===== src/rtl/update_across_bin_if.sv =====
// Handshake and RAM-port bundle between the bin write-back engine and its environment.
interface update_across_bin_if #(
  parameter int WIDTH_VARS             = 12,
  parameter int WIDTH_LVL              = 16,
  parameter int WIDTH_VAR_STATES       = 19,
  parameter int WIDTH_LVL_STATES       = 30,
  parameter int ADDR_WIDTH_VARS_STATES = 9,
  parameter int ADDR_WIDTH_LVLS_STATES = 9
) ();
  logic                              start_update;
  logic                              apply_update_o;
  logic                              done_update;
  logic [WIDTH_VARS-1:0]             nv_bin;
  logic [WIDTH_LVL-1:0]              nl_bin;
  logic [WIDTH_LVL-1:0]              base_lvl_i;
  logic [WIDTH_VARS-1:0]             ram_raddr_vmap_o;
  logic [ADDR_WIDTH_VARS_STATES-1:0] ram_rdata_vmap_i;
  logic [WIDTH_VARS-1:0]             local_raddr_v_o;
  logic [WIDTH_VAR_STATES-1:0]       local_rdata_v_i;
  logic [WIDTH_LVL-1:0]              local_raddr_l_o;
  logic [WIDTH_LVL_STATES-1:0]       local_rdata_l_i;
  logic                              ram_we_v_state_o;
  logic [ADDR_WIDTH_VARS_STATES-1:0] ram_waddr_v_state_o;
  logic [WIDTH_VAR_STATES-1:0]       ram_wdata_v_state_o;
  logic                              ram_we_l_state_o;
  logic [ADDR_WIDTH_LVLS_STATES-1:0] ram_addr_l_state_o;
  logic [WIDTH_LVL_STATES-1:0]       ram_data_l_state_o;
  logic [WIDTH_LVL-1:0]              cur_lvl_o;

  modport master (
    input  start_update, nv_bin, nl_bin, base_lvl_i,
           ram_rdata_vmap_i, local_rdata_v_i, local_rdata_l_i,
    output apply_update_o, done_update,
           ram_raddr_vmap_o, local_raddr_v_o, local_raddr_l_o,
           ram_we_v_state_o, ram_waddr_v_state_o, ram_wdata_v_state_o,
           ram_we_l_state_o, ram_addr_l_state_o, ram_data_l_state_o,
           cur_lvl_o
  );

  modport slave (
    output start_update, nv_bin, nl_bin, base_lvl_i,
           ram_rdata_vmap_i, local_rdata_v_i, local_rdata_l_i,
    input  apply_update_o, done_update,
           ram_raddr_vmap_o, local_raddr_v_o, local_raddr_l_o,
           ram_we_v_state_o, ram_waddr_v_state_o, ram_wdata_v_state_o,
           ram_we_l_state_o, ram_addr_l_state_o, ram_data_l_state_o,
           cur_lvl_o
  );
endinterface


===== src/rtl/update_across_bin.sv =====
// Writes a solved bin's local var/level states back into the global state RAMs.
//
// state  | meaning
// IDLE   | waiting for start_update, write ports released
// VARS   | issuing local var index k = 0..nv-1 to var-map and local var RAMs
// VDRAIN | two cycles letting the last var write retire
// LVLS   | issuing local level j = 1..nl to the local level RAM
// LDRAIN | two cycles letting the last level write retire
// DONE   | completion pulse, cur_lvl_o captured
module update_across_bin #(
  parameter int WIDTH_VARS             = 12,
  parameter int WIDTH_LVL              = 16,
  parameter int WIDTH_VAR_STATES       = 19,
  parameter int WIDTH_LVL_STATES       = 30,
  parameter int ADDR_WIDTH_VARS_STATES = 9,
  parameter int ADDR_WIDTH_LVLS_STATES = 9
) (
  input  logic clk,
  input  logic rst,
  update_across_bin_if.master bus
);

  typedef enum logic [2:0] {IDLE, VARS, VDRAIN, LVLS, LDRAIN, DONE} state_t;

  localparam logic [WIDTH_VARS-1:0] V_ONE = WIDTH_VARS'(1);
  localparam logic [WIDTH_LVL-1:0]  L_ONE = WIDTH_LVL'(1);

  state_t state_q, state_d;

  logic [WIDTH_LVL-1:0]  nl_q;
  logic [WIDTH_LVL-1:0]  base_q;
  logic [WIDTH_VARS-1:0] k_q;
  logic [WIDTH_VARS-1:0] vrem_q;
  logic [WIDTH_LVL-1:0]  j_q;
  logic [WIDTH_LVL-1:0]  lrem_q;
  logic                  drain_q;
  logic [WIDTH_LVL-1:0]  cur_lvl_q;

  logic                  v_pend_q;
  logic                  l_pend_q;
  logic [WIDTH_LVL-1:0]  l_j_q;

  logic                              we_v_q;
  logic [ADDR_WIDTH_VARS_STATES-1:0] waddr_v_q;
  logic [WIDTH_VAR_STATES-1:0]       wdata_v_q;
  logic                              we_l_q;
  logic [ADDR_WIDTH_LVLS_STATES-1:0] addr_l_q;
  logic [WIDTH_LVL_STATES-1:0]       data_l_q;

  logic [2:0]           v_val;
  logic [WIDTH_LVL-1:0] v_lvl;
  logic [WIDTH_LVL-1:0] lvl_rebased;
  logic [WIDTH_LVL-1:0] l_addr_full;
  logic                 v_write;

  assign v_val       = bus.local_rdata_v_i[WIDTH_VAR_STATES-1 -: 3];
  assign v_lvl       = bus.local_rdata_v_i[WIDTH_LVL-1:0];
  assign lvl_rebased = v_lvl + base_q;
  assign l_addr_full = base_q + l_j_q;
  assign v_write     = v_pend_q && (v_val != 3'b000);

  always_ff @(posedge clk) begin
    if (!rst) state_q <= IDLE;
    else      state_q <= state_d;
  end

  always_comb begin
    state_d = state_q;
    case (state_q)
      IDLE: begin
        if (bus.start_update) begin
          if (bus.nv_bin != '0)      state_d = VARS;
          else if (bus.nl_bin != '0) state_d = LVLS;
          else                       state_d = DONE;
        end
      end
      VARS:   if (vrem_q == '0) state_d = VDRAIN;
      VDRAIN: if (!drain_q) state_d = (nl_q != '0) ? LVLS : DONE;
      LVLS:   if (lrem_q == '0) state_d = LDRAIN;
      LDRAIN: if (!drain_q) state_d = DONE;
      DONE:   state_d = IDLE;
      default: state_d = IDLE;
    endcase
  end

  // Down-counters vrem/lrem terminate the walks; k/j are the issued addresses.
  always_ff @(posedge clk) begin
    if (!rst) begin
      nl_q      <= '0;
      base_q    <= '0;
      k_q       <= '0;
      vrem_q    <= '0;
      j_q       <= '0;
      lrem_q    <= '0;
      drain_q   <= 1'b0;
      cur_lvl_q <= '0;
    end else begin
      case (state_q)
        IDLE: begin
          if (bus.start_update) begin
            nl_q   <= bus.nl_bin;
            base_q <= bus.base_lvl_i;
            k_q    <= '0;
            vrem_q <= bus.nv_bin - V_ONE;
            j_q    <= L_ONE;
            lrem_q <= bus.nl_bin - L_ONE;
          end
        end
        VARS: begin
          k_q     <= k_q + V_ONE;
          vrem_q  <= vrem_q - V_ONE;
          drain_q <= 1'b1;
        end
        LVLS: begin
          j_q     <= j_q + L_ONE;
          lrem_q  <= lrem_q - L_ONE;
          drain_q <= 1'b1;
        end
        VDRAIN, LDRAIN: drain_q <= 1'b0;
        DONE: cur_lvl_q <= base_q + nl_q;
        default: drain_q <= 1'b0;
      endcase
    end
  end

  // Read data arrives one cycle after the issue; the write is registered off it.
  always_ff @(posedge clk) begin
    if (!rst) begin
      v_pend_q  <= 1'b0;
      l_pend_q  <= 1'b0;
      l_j_q     <= '0;
      we_v_q    <= 1'b0;
      waddr_v_q <= '0;
      wdata_v_q <= '0;
      we_l_q    <= 1'b0;
      addr_l_q  <= '0;
      data_l_q  <= '0;
    end else begin
      v_pend_q  <= (state_q == VARS);
      l_pend_q  <= (state_q == LVLS);
      l_j_q     <= j_q;
      we_v_q    <= v_write;
      waddr_v_q <= v_write ? bus.ram_rdata_vmap_i : '0;
      wdata_v_q <= v_write ? {v_val, lvl_rebased} : '0;
      we_l_q    <= l_pend_q;
      addr_l_q  <= l_pend_q ? l_addr_full[ADDR_WIDTH_LVLS_STATES-1:0] : '0;
      data_l_q  <= l_pend_q ? bus.local_rdata_l_i : '0;
    end
  end

  assign bus.apply_update_o      = (state_q != IDLE);
  assign bus.done_update         = (state_q == DONE);
  assign bus.ram_raddr_vmap_o    = (state_q == VARS) ? k_q : '0;
  assign bus.local_raddr_v_o     = (state_q == VARS) ? k_q : '0;
  assign bus.local_raddr_l_o     = (state_q == LVLS) ? j_q : '0;
  assign bus.ram_we_v_state_o    = we_v_q;
  assign bus.ram_waddr_v_state_o = waddr_v_q;
  assign bus.ram_wdata_v_state_o = wdata_v_q;
  assign bus.ram_we_l_state_o    = we_l_q;
  assign bus.ram_addr_l_state_o  = addr_l_q;
  assign bus.ram_data_l_state_o  = data_l_q;
  assign bus.cur_lvl_o           = cur_lvl_q;

endmodule

===== src/flat_wrapper.sv =====
// flat-port wrapper written by rule: the top's interface ports become plain ports
module update_across_bin_flat 
#(
  parameter int WIDTH_VARS             = 12,
  parameter int WIDTH_LVL              = 16,
  parameter int WIDTH_VAR_STATES       = 19,
  parameter int WIDTH_LVL_STATES       = 30,
  parameter int ADDR_WIDTH_VARS_STATES = 9,
  parameter int ADDR_WIDTH_LVLS_STATES = 9
)
  (clk, rst, bus_start_update, bus_nv_bin, bus_nl_bin, bus_base_lvl_i, bus_ram_rdata_vmap_i, bus_local_rdata_v_i, bus_local_rdata_l_i, bus_apply_update_o, bus_done_update, bus_ram_raddr_vmap_o, bus_local_raddr_v_o, bus_local_raddr_l_o, bus_ram_we_v_state_o, bus_ram_waddr_v_state_o, bus_ram_wdata_v_state_o, bus_ram_we_l_state_o, bus_ram_addr_l_state_o, bus_ram_data_l_state_o, bus_cur_lvl_o);
  update_across_bin_if #(.WIDTH_VARS(WIDTH_VARS), .WIDTH_LVL(WIDTH_LVL), .WIDTH_VAR_STATES(WIDTH_VAR_STATES), .WIDTH_LVL_STATES(WIDTH_LVL_STATES), .ADDR_WIDTH_VARS_STATES(ADDR_WIDTH_VARS_STATES), .ADDR_WIDTH_LVLS_STATES(ADDR_WIDTH_LVLS_STATES)) bus_i ();
  input  logic clk;
  input  logic rst;
  input wire logic [$bits(bus_i.start_update)-1:0] bus_start_update;
  input wire logic [$bits(bus_i.nv_bin)-1:0] bus_nv_bin;
  input wire logic [$bits(bus_i.nl_bin)-1:0] bus_nl_bin;
  input wire logic [$bits(bus_i.base_lvl_i)-1:0] bus_base_lvl_i;
  input wire logic [$bits(bus_i.ram_rdata_vmap_i)-1:0] bus_ram_rdata_vmap_i;
  input wire logic [$bits(bus_i.local_rdata_v_i)-1:0] bus_local_rdata_v_i;
  input wire logic [$bits(bus_i.local_rdata_l_i)-1:0] bus_local_rdata_l_i;
  output wire logic [$bits(bus_i.apply_update_o)-1:0] bus_apply_update_o;
  output wire logic [$bits(bus_i.done_update)-1:0] bus_done_update;
  output wire logic [$bits(bus_i.ram_raddr_vmap_o)-1:0] bus_ram_raddr_vmap_o;
  output wire logic [$bits(bus_i.local_raddr_v_o)-1:0] bus_local_raddr_v_o;
  output wire logic [$bits(bus_i.local_raddr_l_o)-1:0] bus_local_raddr_l_o;
  output wire logic [$bits(bus_i.ram_we_v_state_o)-1:0] bus_ram_we_v_state_o;
  output wire logic [$bits(bus_i.ram_waddr_v_state_o)-1:0] bus_ram_waddr_v_state_o;
  output wire logic [$bits(bus_i.ram_wdata_v_state_o)-1:0] bus_ram_wdata_v_state_o;
  output wire logic [$bits(bus_i.ram_we_l_state_o)-1:0] bus_ram_we_l_state_o;
  output wire logic [$bits(bus_i.ram_addr_l_state_o)-1:0] bus_ram_addr_l_state_o;
  output wire logic [$bits(bus_i.ram_data_l_state_o)-1:0] bus_ram_data_l_state_o;
  output wire logic [$bits(bus_i.cur_lvl_o)-1:0] bus_cur_lvl_o;
  assign bus_i.start_update = bus_start_update;
  assign bus_i.nv_bin = bus_nv_bin;
  assign bus_i.nl_bin = bus_nl_bin;
  assign bus_i.base_lvl_i = bus_base_lvl_i;
  assign bus_i.ram_rdata_vmap_i = bus_ram_rdata_vmap_i;
  assign bus_i.local_rdata_v_i = bus_local_rdata_v_i;
  assign bus_i.local_rdata_l_i = bus_local_rdata_l_i;
  assign bus_apply_update_o = bus_i.apply_update_o;
  assign bus_done_update = bus_i.done_update;
  assign bus_ram_raddr_vmap_o = bus_i.ram_raddr_vmap_o;
  assign bus_local_raddr_v_o = bus_i.local_raddr_v_o;
  assign bus_local_raddr_l_o = bus_i.local_raddr_l_o;
  assign bus_ram_we_v_state_o = bus_i.ram_we_v_state_o;
  assign bus_ram_waddr_v_state_o = bus_i.ram_waddr_v_state_o;
  assign bus_ram_wdata_v_state_o = bus_i.ram_wdata_v_state_o;
  assign bus_ram_we_l_state_o = bus_i.ram_we_l_state_o;
  assign bus_ram_addr_l_state_o = bus_i.ram_addr_l_state_o;
  assign bus_ram_data_l_state_o = bus_i.ram_data_l_state_o;
  assign bus_cur_lvl_o = bus_i.cur_lvl_o;
  update_across_bin #(.WIDTH_VARS(WIDTH_VARS), .WIDTH_LVL(WIDTH_LVL), .WIDTH_VAR_STATES(WIDTH_VAR_STATES), .WIDTH_LVL_STATES(WIDTH_LVL_STATES), .ADDR_WIDTH_VARS_STATES(ADDR_WIDTH_VARS_STATES), .ADDR_WIDTH_LVLS_STATES(ADDR_WIDTH_LVLS_STATES)) u_core (.clk(clk), .rst(rst), .bus(bus_i));
endmodule

===== config.mk =====
export PLATFORM = ihp-sg13g2
export DESIGN_NAME = update_across_bin_flat
export DESIGN_NICKNAME = d
export VERILOG_FILES = /design/src/rtl/update_across_bin_if.sv /design/src/rtl/update_across_bin.sv /design/src/flat_wrapper.sv
export SDC_FILE = /design/constraint.sdc
export NUM_CORES = 1
export LEC_CHECK = 0
export ABC_AREA = 1
export BUFFER_PORTS_ARGS = -buffer_cell sg13g2_buf_2
export CAP_MARGIN = 20
export CORE_MARGIN = 20
export CORE_UTILIZATION = 29
export DETAILED_ROUTE_END_ITERATION = 12
export PLACE_DENSITY_LB_ADDON = 0.1
export SLEW_MARGIN = 10
export SYNTH_ARGS = -nofsm -noshare
export SYNTH_HDL_FRONTEND = slang
export SYNTH_SLANG_ARGS = --single-unit

===== constraint.sdc =====
create_clock -name clk -period 5.6 [get_ports clk]
set_input_delay 1.12 -clock clk [delete_from_list [all_inputs] [get_ports clk]]
set_output_delay 1.12 -clock clk [all_outputs]
set_load 0.005 [all_outputs]

==> results of run 1 <==
==> metal layers <==
layer,vias to the layer above,part of all wire [%],wire length [um],GRT usage [%]
Metal5,-,0,0,0
Metal4,0,0.41,169,0
Metal3,36,47,19400,11.2
Metal2,3595,53,22100,15.8
Metal1,4770,-,-,-
==> worst max-delay path, delay by kind of cell, from the launching register on <==
family	cells	cell delay, ns
buffers and inverters	6	0.66
DFF	1	0.22
and+or+nand+nor	3	0.38
==> sequential cells by signal, summed over array words and instances (netlist names), 12 cells and up <==
signal and cells:
u_core.base_q 16, u_core.j_q 16, u_core.vrem_q 12, u_core.bus.cur_lvl_o 16
u_core.k_q 12, u_core.nl_q 16, u_core.bus.ram_wdata_v_state_o 19, u_core.bus.ram_data_l_state_o 30
u_core.lrem_q 16
==> worst paths after layout <==
| kind | from | endpoint | slack, ns | cells past startpoint |
|---|---|---|---|---|
| worst max-delay path | u_core.state_q[0] | bus_local_raddr_v_o[0] | 2.85 | 9 |
| worst min-delay path | u_core.j_q[2] | u_core.l_j_q[2] | 0.29 | 2 |
| worst max register to register | u_core.state_q[0] | u_core.lrem_q[15] | 3.16 | 26 |
| worst min register to register | u_core.j_q[2] | u_core.l_j_q[2] | 0.29 | 2 |
==> power groups by stage <==
stage / Combinational [mW] / Sequential (mW) / Clock [mW]
finish: 0.865 / 2.21 / 1.29
global route: 0.993 / 2.23 / 1.37
CTS: 0.873 / 2.22 / 1.32
detailed placement: 0.869 / 2.23 / 0
global placement: 0.870 / 2.23 / 0
floorplan: 0.632 / 2.18 / 0
==> synth_stat cells, types with 19 or more instances <==
cell,instances
nor2b_1,63
buf_1,63
nand3_1,22
inv_1,179
nand2_1,188
nor2_1,95
xor2_1,19
dfrbpq_1,188
nand2b_1,25
a221oi_1,20
o21ai_1,122
nor3_1,21
a21oi_1,107
nor2_2,20
==> cell families after synthesis <==
group,Yosys count,share of synthesized area [%]
flip-flops,188,52.0
XOR/XNOR,34,2.78
AND/OR/NAND/NOR,479,22.4
buffers and inverters,252,8.69
AO/OA/AOI/OAI,261,14.1
other,1,0.0409
==> stage by stage <==
step                hold slack (ns)  power, mW
finish                        0.293       4.36
global route                  0.313       4.60
CTS                           0.284       4.41
detailed placement            0.286       3.10
global placement              0.287       3.10
floorplan                     0.256       2.81
==> final cells by class <==
type | count | area [um^2] | share of cell area (%)
sequential | 188 | 9210 | 40.6
inverter | 185 | 1020 | 4.50
timing repair buffer | 299 | 2590 | 11.4
clock buffer | 49 | 1500 | 6.63
clock inverter | 4 | 21.8 | 0.0960
tie | 188 | 1360 | 6.02
multi-input combinational | 774 | 6970 | 30.7
==> summary.md, run 1 <==
| Metric | Value |
|---|---|
| Count of cell types in the netlist | `33` |
| Fraction of layout cells with a size suffix above 1 | `19.1%` |
| Switching power | `1.08 mW` |
| Routability cong. | `0.542` |
| Pre-CTS setup slack | `2.77 ns` |
| Area Growth Syn to Fin | `27.9%` |
| Final setup viols | `0` |
| Fillers | `3,970` |
| Synthesis-stage register bit count | `188` |
| Post-CTS Resized | `0` |
| Post-Route WL | `41,600 um` |
| Clk pwr share | `29.5%` |
| Req. time, crit path | `4.48 ns` |
| FP Rows | `64` |
| Die area | `0.0825 mm^2` |
| Setup WS post-layout | `2.85 ns` |
| Tmin final | `2.75 ns` |
| Synth top area share | `52.0%` |
| Run status | `complete, but fails checks` |
| Synthesized area per cell | `14.6 um^2` |
| First-pass GRT wire length | `61,600 um` |
| CTS tree | `done` |
| Skew-Pair Late Insertion Delay | `0.38 ns` |
| Synth area leader | `dfrbpq_1` |
| Util after Layout | `38.0%` |
| Worst relative slew slack | `80.3%` |
| Design area | `0.0227 mm^2` |
| Htree depth | `5` |
| Via density | `4.98` |
| Maxcap violations | `0` |
| CP Capture Type | `output pin` |
| Mapped cell area | `0.0177 mm^2` |
| Die Y | `287 um` |
| CORE AREA | `0.0597 mm^2` |
| DP Area | `0.0212 mm^2` |
| Starting Density | `29.7%` |
| Worst vdd rail ir drop | `3.05 mV` |
| Vias in the first global route | `8,864` |
| Clock Tree Root | `buf_8` |
| CP cell instances | `inv_4, nor2_2, inv_2, nor2_2, inv_1, buf_1, buf_1, nor2_1, buf_2` |
| Congestion Overflow GR | `0` |
| Post-Layout Cell Count | `1,687` |
| Clock skew | `0.00736 ns` |
| Die Wd | `287 um` |
| Final hold violation count | `0` |
| First drt pass iteration count | `4` |
| Setup TNS | `0 ns` |
| Cell count after placement | `1,634` |
| Largest net degree at the start of global routing | `17` |
| Number of antenna violations at the first check in global routing | `0` |
| # diodes | `0` |
| Max-fanout violation count | `1` |
| Hold Path Class | `register to register` |
| Post-CTS setup buffer count | `0` |
| LEAKAGE | `2390 nW` |
| Sw Share | `24.8%` |
| Fmax | `0.363 GHz` |
| Tot GR Track Use | `6.64%` |
| Initial DRC count | `275` |
| Leading cell types in the layout, fill and taps excluded | `231 x buf_2, 188 x nand2_1, 188 x dfrbpq_1, 188 x tiehi, 183 x inv_1` |
| Seq/Total Area, Yosys | `52.0%` |
| Synth top area cells | `dfrbpq_1 52%, nand2_1 7.7%, o21ai_1 6.2%` |
| Worst-path clk slew | `0.03 ns` |
| Vias | `8,401` |
| Critical Path AT | `1.63 ns` |
| Post-DRT Antenna Nets | `0` |
| Internal power | `3.28 mW` |
| Hold Buf Count CTS | `0` |
| CTS max path bufs | `3` |
| WL/cell | `24.7 um` |
| Least-Margin Pin Slew | `0.493 ns` |
| RSZ-0062 raised after global routing | `no` |
| Tap Count | `0` |
| WS Path Type | `register to output pin` |
| Primary FF master, synth | `dfrbpq_1` |
| DRC | `0` |
| Slowest-stage cell, CP | `dfrbpq_1` |
| Yosys warns | `1` |
| Pwr/cell area | `192 mW/mm^2` |
| Startpoint types | `register` |
| IO buf count | `231` |
| Fin crit share | `49.2%` |
| Critical path peak fanout | `8` |
| Most common cell after layout, fill and taps aside | `buf_2` |
| CTS Buf Count | `49` |
| Syn Inst Count | `1,215` |
| Max Slew Vio Count | `0` |
| DP Wirelength | `34,500 um` |
| Final #Nets | `1,790` |
| Sink Count | `188` |
| Worst path max stage delay | `0.22 ns` |
| Reg power frac | `50.7%` |
| Violated checks | `max-fanout violations` |
| Comb power frac | `19.8%` |
| Io pins | `232` |
No activity file was read; power rests on OpenSTA's default activity.
==> inputs of run 2 (changes only) <==
==> constraint.sdc (replaced) <==
create_clock -name clk -period 2.3 [get_ports clk]
set_input_delay 0.46 -clock clk [delete_from_list [all_inputs] [get_ports clk]]
set_output_delay 0.46 -clock clk [all_outputs]
set_load 0.005 [all_outputs]
==> run 2 against run 1 <==
The run still ends with max-fanout violations unresolved. Non-clock buffer count is 4 higher. Cell count grew 0.24%. Worst setup slack worse by 2.7 ns. Sequential power rose by 140%. Clock power grew 140%. Global-route usage hardly changed. Combinational power is 150% higher.
==> summary.md, run 2 (same netlist as run 1, synthesis figures left out) <==
| Metric | Value |
|---|---|
| Fin crit share | `92.0%` |
| Io pins | `232` |
| Tot GR Track Use | `6.68%` |
| CTS Buf Count | `49` |
| CTS tree | `done` |
| Register-to-register setup slack | `0.18 ns` |
| Final setup viols | `0` |
| Metal3 usage | `11.4%` |
| Starting Density | `29.7%` |
| Worst-path clk slew | `0.03 ns` |
| LEAKAGE | `2390 nW` |
| Congestion Overflow GR | `0` |
| DP Wirelength | `34,700 um` |
| Worst vdd rail ir drop | `8.48 mV` |
| Clock skew | `0.00917 ns` |
| CORE AREA | `0.0597 mm^2` |
| Area Growth Syn to Fin | `28.3%` |
| Number of antenna violations at the first check in global routing | `0` |
| Fraction of layout cells with a size suffix above 1 | `19.8%` |
| Slowest-stage cell, CP | `dfrbpq_1` |
| Max-fanout violation count | `1` |
| Post-Layout Cell Count | `1,691` |
| Cell mode on critical path | `nor2_2` |
| Hold Buf Count CTS | `0` |
| Routability cong. | `0.538` |
| Post-Route WL | `42,200 um` |
| Initial DRC count | `263` |
| Via density | `5.00` |
| FP Rows | `64` |
| DRC | `0` |
| Die Y | `287 um` |
| Clock Tree Root | `buf_8` |
| Run status | `complete, but fails checks` |
| WL/cell | `24.9 um` |
| Metal4 usage | `0%` |
| Skew-Pair Late Insertion Delay | `0.39 ns` |
| RSZ-0062 raised after global routing | `no` |
| Critical Path AT | `2.38 ns` |
| Vias in the first global route | `8,873` |
| Hold Path Class | `input pin to register` |
| Die Wd | `287 um` |
| Htree depth | `5` |
| CP cell instances | `nor2_2, inv_2, nor2_2, buf_8, nor2b_1, a21oi_1, nand2_2, nor2_2, nand2_2, nor2_2, nand2_2, nor2_2, nand2_2, nor2_2, nand2_2, nor2_2, nand2_2, nor2_2, nand2_2, xnor2_1, a21oi_2` |
| Grt Metal2 use | `15.7%` |
| Setup TNS | `0 ns` |
| Startpoint types | `register` |
| Fmax | `0.473 GHz` |
| Violated checks | `max-fanout violations` |
| Post-DRT Antenna Nets | `0` |
| Max Slew Vio Count | `0` |
| Max reg flops | `30` |
| # diodes | `0` |
| Tap Count | `0` |
| Most common cell after layout, fill and taps aside | `buf_2` |
| Die area | `0.0825 mm^2` |
| Final #Nets | `1,794` |
| WS Path Type | `register to register` |
| Sink Count | `188` |
| Grt peak-use layer | `Metal2` |
| Leading cell types in the layout, fill and taps excluded | `238 x buf_2, 188 x tiehi, 187 x nand2_1` |
| Worst relative slew slack | `77.4%` |
| First-pass GRT wire length | `61,700 um` |
| First drt pass iteration count | `4` |
| Maxcap violations | `0` |
| Req. time, crit path | `2.56 ns` |
| Vias | `8,463` |
| Util after Layout | `38.1%` |
| CTS max path bufs | `3` |
| Least-Margin Pin Slew | `0.566 ns` |
| Worst path max stage delay | `0.21 ns` |
| Pwr/cell area | `468 mW/mm^2` |
| Critical path peak fanout | `8` |
| CP Capture Type | `register` |
| Tmin final | `2.12 ns` |
| Largest net degree at the start of global routing | `17` |
| IO buf count | `231` |
| Cell count after placement | `1,635` |
| Final hold violation count | `0` |
| Fillers | `3,951` |
| Pwr Total | `10.6 mW` |
==> run 2: cell count changes in the layout (fill, tap and decap cells not counted) <==
cell,change
buf_1,-4
buf_2,+7
inv_2,+1
inv_1,-1
dfrbpq_1,-3
buf_8,+1
dfrbpq_2,+3
nand2_1,-1
nand2_2,+1
==> run 2: routing by layer <==
| layer | part of all wire (%) | vias up | routed length (um) |
|---|---|---|---|
| Metal5 | 0 | - | 0 |
| Metal4 | 0.51 | 0 | 214 |
| Metal3 | 47 | 42 | 19700 |
| Metal2 | 53 | 3640 | 22200 |
| Metal1 | - | 4781 | - |
==> run 2: worst paths after layout <==
check                               from                          endpoint  cells after the start
setup / recovery       u_core.state_q[2]                 u_core.lrem_q[15]                     21
hold / removal    bus_local_rdata_l_i[1]  u_core.bus.ram_data_l_state_o[1]                      2
hold reg to reg            u_core.j_q[2]                   u_core.l_j_q[2]                      2
setup reg to reg       u_core.state_q[2]                 u_core.lrem_q[15]                     21
==> run 2: area by class of cell <==
type | count | area (um^2) | share of cell area (%)
clock buffer | 49 | 1500 | 6.61
clock inverter | 4 | 21.8 | 0.0957
inverter | 185 | 1020 | 4.50
multi-input combinational | 774 | 6970 | 30.6
sequential | 188 | 9220 | 40.5
tie | 188 | 1360 | 6.00
timing repair buffer | 303 | 2650 | 11.6
==> run 2: repair_timing <==
action                     in CTS  in global routing
pin swaps                       0                  2
setup buffers                   0                  3
setup endpoints to repair      12                  9
resized for setup               2                  9
==> run 2: stage by stage <==
step	worst slack [ns]	instance area, um^2	hold WS [ns]
4_1_cts	0.102	22700	0.165
6_report	0.184	22700	0.222
2_1_floorplan	0.416	19100	0.256
3_3_place_gp	0.173	21200	0.282
5_1_grt	0.00246	22700	0.157
3_5_place_dp	0.139	21200	0.283
==> run 2: power breakdown <==
| part | internal, mW | switching, mW |
|---|---|---|
| combinational | 0.796 | 1.34 |
| clock | 2.07 | 1.05 |
| sequential | 5.12 | 0.258 |
==> run 2: critical path, delay by kind of cell (launching register included) <==
family,cells,cell delay [ns]
buffers and inverters,2,0.18
XOR/XNOR,1,0.11
flip-flops,1,0.21
AO/OA/AOI/OAI,2,0.19
AND/OR/NAND/NOR,16,1.31
==> inputs of run 3 (changes only) <==
--- a/config.mk
+++ b/config.mk
@@ -9,7 +9,7 @@
 export BUFFER_PORTS_ARGS = -buffer_cell sg13g2_buf_2
 export CAP_MARGIN = 20
 export CORE_MARGIN = 20
-export CORE_UTILIZATION = 29
+export CORE_UTILIZATION = 45
 export DETAILED_ROUTE_END_ITERATION = 12
 export PLACE_DENSITY_LB_ADDON = 0.1
 export SLEW_MARGIN = 10
==> constraint.sdc (replaced) <==
create_clock -name clk -period 1.8 [get_ports clk]
set_input_delay 0.36 -clock clk [delete_from_list [all_inputs] [get_ports clk]]
set_output_delay 0.36 -clock clk [all_outputs]
set_load 0.005 [all_outputs]
==> run 3 against run 2 <==
Worst hold slack lost 0.083 ns. Clock power up 27%. Routed wire length decreased by 2.0%. The flow finishes with violations (max-fanout violations, negative setup slack). Critical endpoint is now u_core.j_q[14]. Total power is 32% higher. Core utilization increased by 26 points. Die area shrank 31%. Sequential cell count is the same. Non-clock buffer count rose by 187. Critical path depth increased by 6. Count of clock-buffer cells in the layout stayed put. Clock skew is 0.0027 ns lower. First-iteration DRC count up 72%.
==> summary.md, run 3 (same netlist as run 1, synthesis figures left out) <==
| Metric | Value |
|---|---|
| Initial DRC count | `452` |
| Post-Route WL | `41,300 um` |
| Register-to-register setup slack | `-0.21 ns` |
| Setup TNS | `-0.969 ns` |
| Startpoint types | `register` |
| Area Growth Syn to Fin | `39.2%` |
| Worst relative slew slack | `83.4%` |
| Vias in the first global route | `9,346` |
| Tmin final | `2.01 ns` |
| Max reg flops | `30` |
| Skew-Pair Late Insertion Delay | `0.37 ns` |
| WL/cell | `22.0 um` |
| DP Wirelength | `32,200 um` |
| CP Capture Type | `register` |
| Number of antenna violations at the first check in global routing | `0` |
| Congestion Overflow GR | `0` |
| Routability cong. | `0.584` |
| Hold wc startpoint | `bus_local_rdata_l_i[28]` |
| RR Startpoint | `u_core.j_q[0]` |
| Die area | `0.0569 mm^2` |
| CTS max path bufs | `3` |
| Clock skew | `0.00652 ns` |
| Via density | `5.01` |
| Post-DRT Antenna Nets | `0` |
| Reg-to-Reg End | `u_core.j_q[14]` |
| Hold Path Class | `input pin to register` |
| Slowest-stage cell, CP | `dfrbpq_1` |
| CORE AREA | `0.0382 mm^2` |
| Sw Share | `25.0%` |
| IO buf count | `231` |
| # diodes | `0` |
| CTS Buf Count | `49` |
| Post-Layout Cell Count | `1,878` |
| Maxcap violations | `0` |
| Cell count after placement | `1,753` |
| Switching power | `3.52 mW` |
| Comb power frac | `23.3%` |
| Worst-path clk slew | `0.03 ns` |
| CP bufs+invs | `12` |
| Final hold violation count | `0` |
| Cell mode on critical path | `inv_2` |
| Register-to-Register Path Depth | `27` |
| Worst Hold End | `u_core.bus.ram_data_l_state_o[28]` |
| Clk pwr share | `28.1%` |
| Max-fanout violation count | `1` |
| Vias | `9,415` |
| Leading cell types in the layout, fill and taps excluded | `251 x buf_2, 220 x buf_1, 188 x tiehi` |
| Fin crit share | `112%` |
| DRC | `0` |
| FP Rows | `51` |
| First drt pass iteration count | `4` |
| Fraction of layout cells with a size suffix above 1 | `23.7%` |
| Die Y | `238 um` |
| Pwr Total | `14.1 mW` |
| Pwr/cell area | `571 mW/mm^2` |
| Tot GR Track Use | `9.26%` |
| Worst path max stage delay | `0.18 ns` |
| Io pins | `232` |
| Critical path peak fanout | `3` |
| Violated checks | `max-fanout violations, negative setup slack` |
| Die Wd | `238 um` |
| Htree depth | `5` |
| Largest net degree at the start of global routing | `17` |
| LEAKAGE | `991 nW` |
| Worst Hold Slack | `0.139 ns` |
| Fmax | `0.497 GHz` |
| Critical Path AT | `2.25 ns` |
| Clock Tree Root | `buf_8` |
| Most common cell after layout, fill and taps aside | `buf_2` |
| Crit path depth | `27` |
| Final #Nets | `1,981` |
| Setup WS post-layout | `-0.210 ns` |
| Tap Count | `0` |
| Req. time, crit path | `2.04 ns` |
| First-pass GRT wire length | `61,600 um` |
| Internal power | `10.6 mW` |
| WS Path Type | `register to register` |
| Top delay family on crit path | `simple AND/OR/NAND/NOR gates` |
| Run status | `complete, but fails checks` |
| Worst hold path depth | `2` |
| Reg power frac | `48.6%` |
| Max Slew Vio Count | `0` |
| Least-Margin Pin Slew | `0.417 ns` |
| CTS tree | `done` |
| Sink Count | `188` |
| RSZ-0062 raised after global routing | `yes` |
| Pre-CTS setup slack | `-0.166 ns` |
| Worst vdd rail ir drop | `13.0 mV` |
| Starting Density | `46.4%` |
| Final setup viols | `15` |
[run 3: changes by cell type in the layout (fill, tap and decap cells not counted), sizes merged]
| cell | delta |
|---|---|
| buf | +187 |
[run 3: worst max-delay path by stage]
| stage | startpoint | to | slack, ns |
|---|---|---|---|
| 2_1_floorplan | u_core.state_q[0] | u_core.lrem_q[15] | -0.06 |
| 4_1_cts | u_core.state_q[0] | u_core.lrem_q[15] | -0.06 |
| 6_report | u_core.j_q[0] | u_core.j_q[14] | -0.21 |
| 3_3_place_gp | bus_local_rdata_v_i[0] | u_core.bus.ram_wdata_v_state_o[15] | -0.13 |
| 3_5_place_dp | bus_local_rdata_v_i[0] | u_core.bus.ram_wdata_v_state_o[15] | -0.17 |
| 5_1_grt | u_core.j_q[0] | u_core.j_q[14] | -0.36 |
[run 3: layout make-up]
cell class                 instances  area (um^2)
clock buffer                      49         1500
inverter                         185         1070
clock inverter                     4         21.8
multi-input combinational        774         7210
tie                              188         1360
sequential                       188         9220
fill                            2016        13500
timing repair buffer             490         4290
[run 3: layer usage]
layer | global-route usage [%] | share of wire (%) | wire length (um) | vias to the layer above
Metal2 | 22.6 | 53 | 21900 | 4053
Metal5 | 0 | 0 | 0 | -
Metal1 | - | - | - | 5163
Metal3 | 15.0 | 44 | 18000 | 199
Metal4 | 0.281 | 3.4 | 1390 | 0
[run 3: power by group through the flow]
stage,registers (mW),logic (mW),clock network [mW]
global route,6.91,3.69,4.22
floorplan,6.77,1.97,0
finish,6.85,3.28,3.97
detailed placement,6.90,2.91,0
global placement,6.89,2.86,0
CTS,6.86,3.03,4.04
[run 3: per-stage QoR]
| stage | util (%) | instance area (um^2) |
|---|---|---|
| floorplan | - | 19100 |
| global placement | 57.8 | 22100 |
| detailed placement | 57.8 | 22100 |
| CTS | 62.8 | 24000 |
| global route | 64.6 | 24700 |
| finish | 64.6 | 24700 |
[run 3: repair_timing]
action | 4_1_cts | 5_1_grt
setup buffers | 32 | 50
hold buffers | 0 | 0
setup endpoints to repair | 54 | 68
gates resized for setup | 33 | 98
pin swaps | 5 | 40
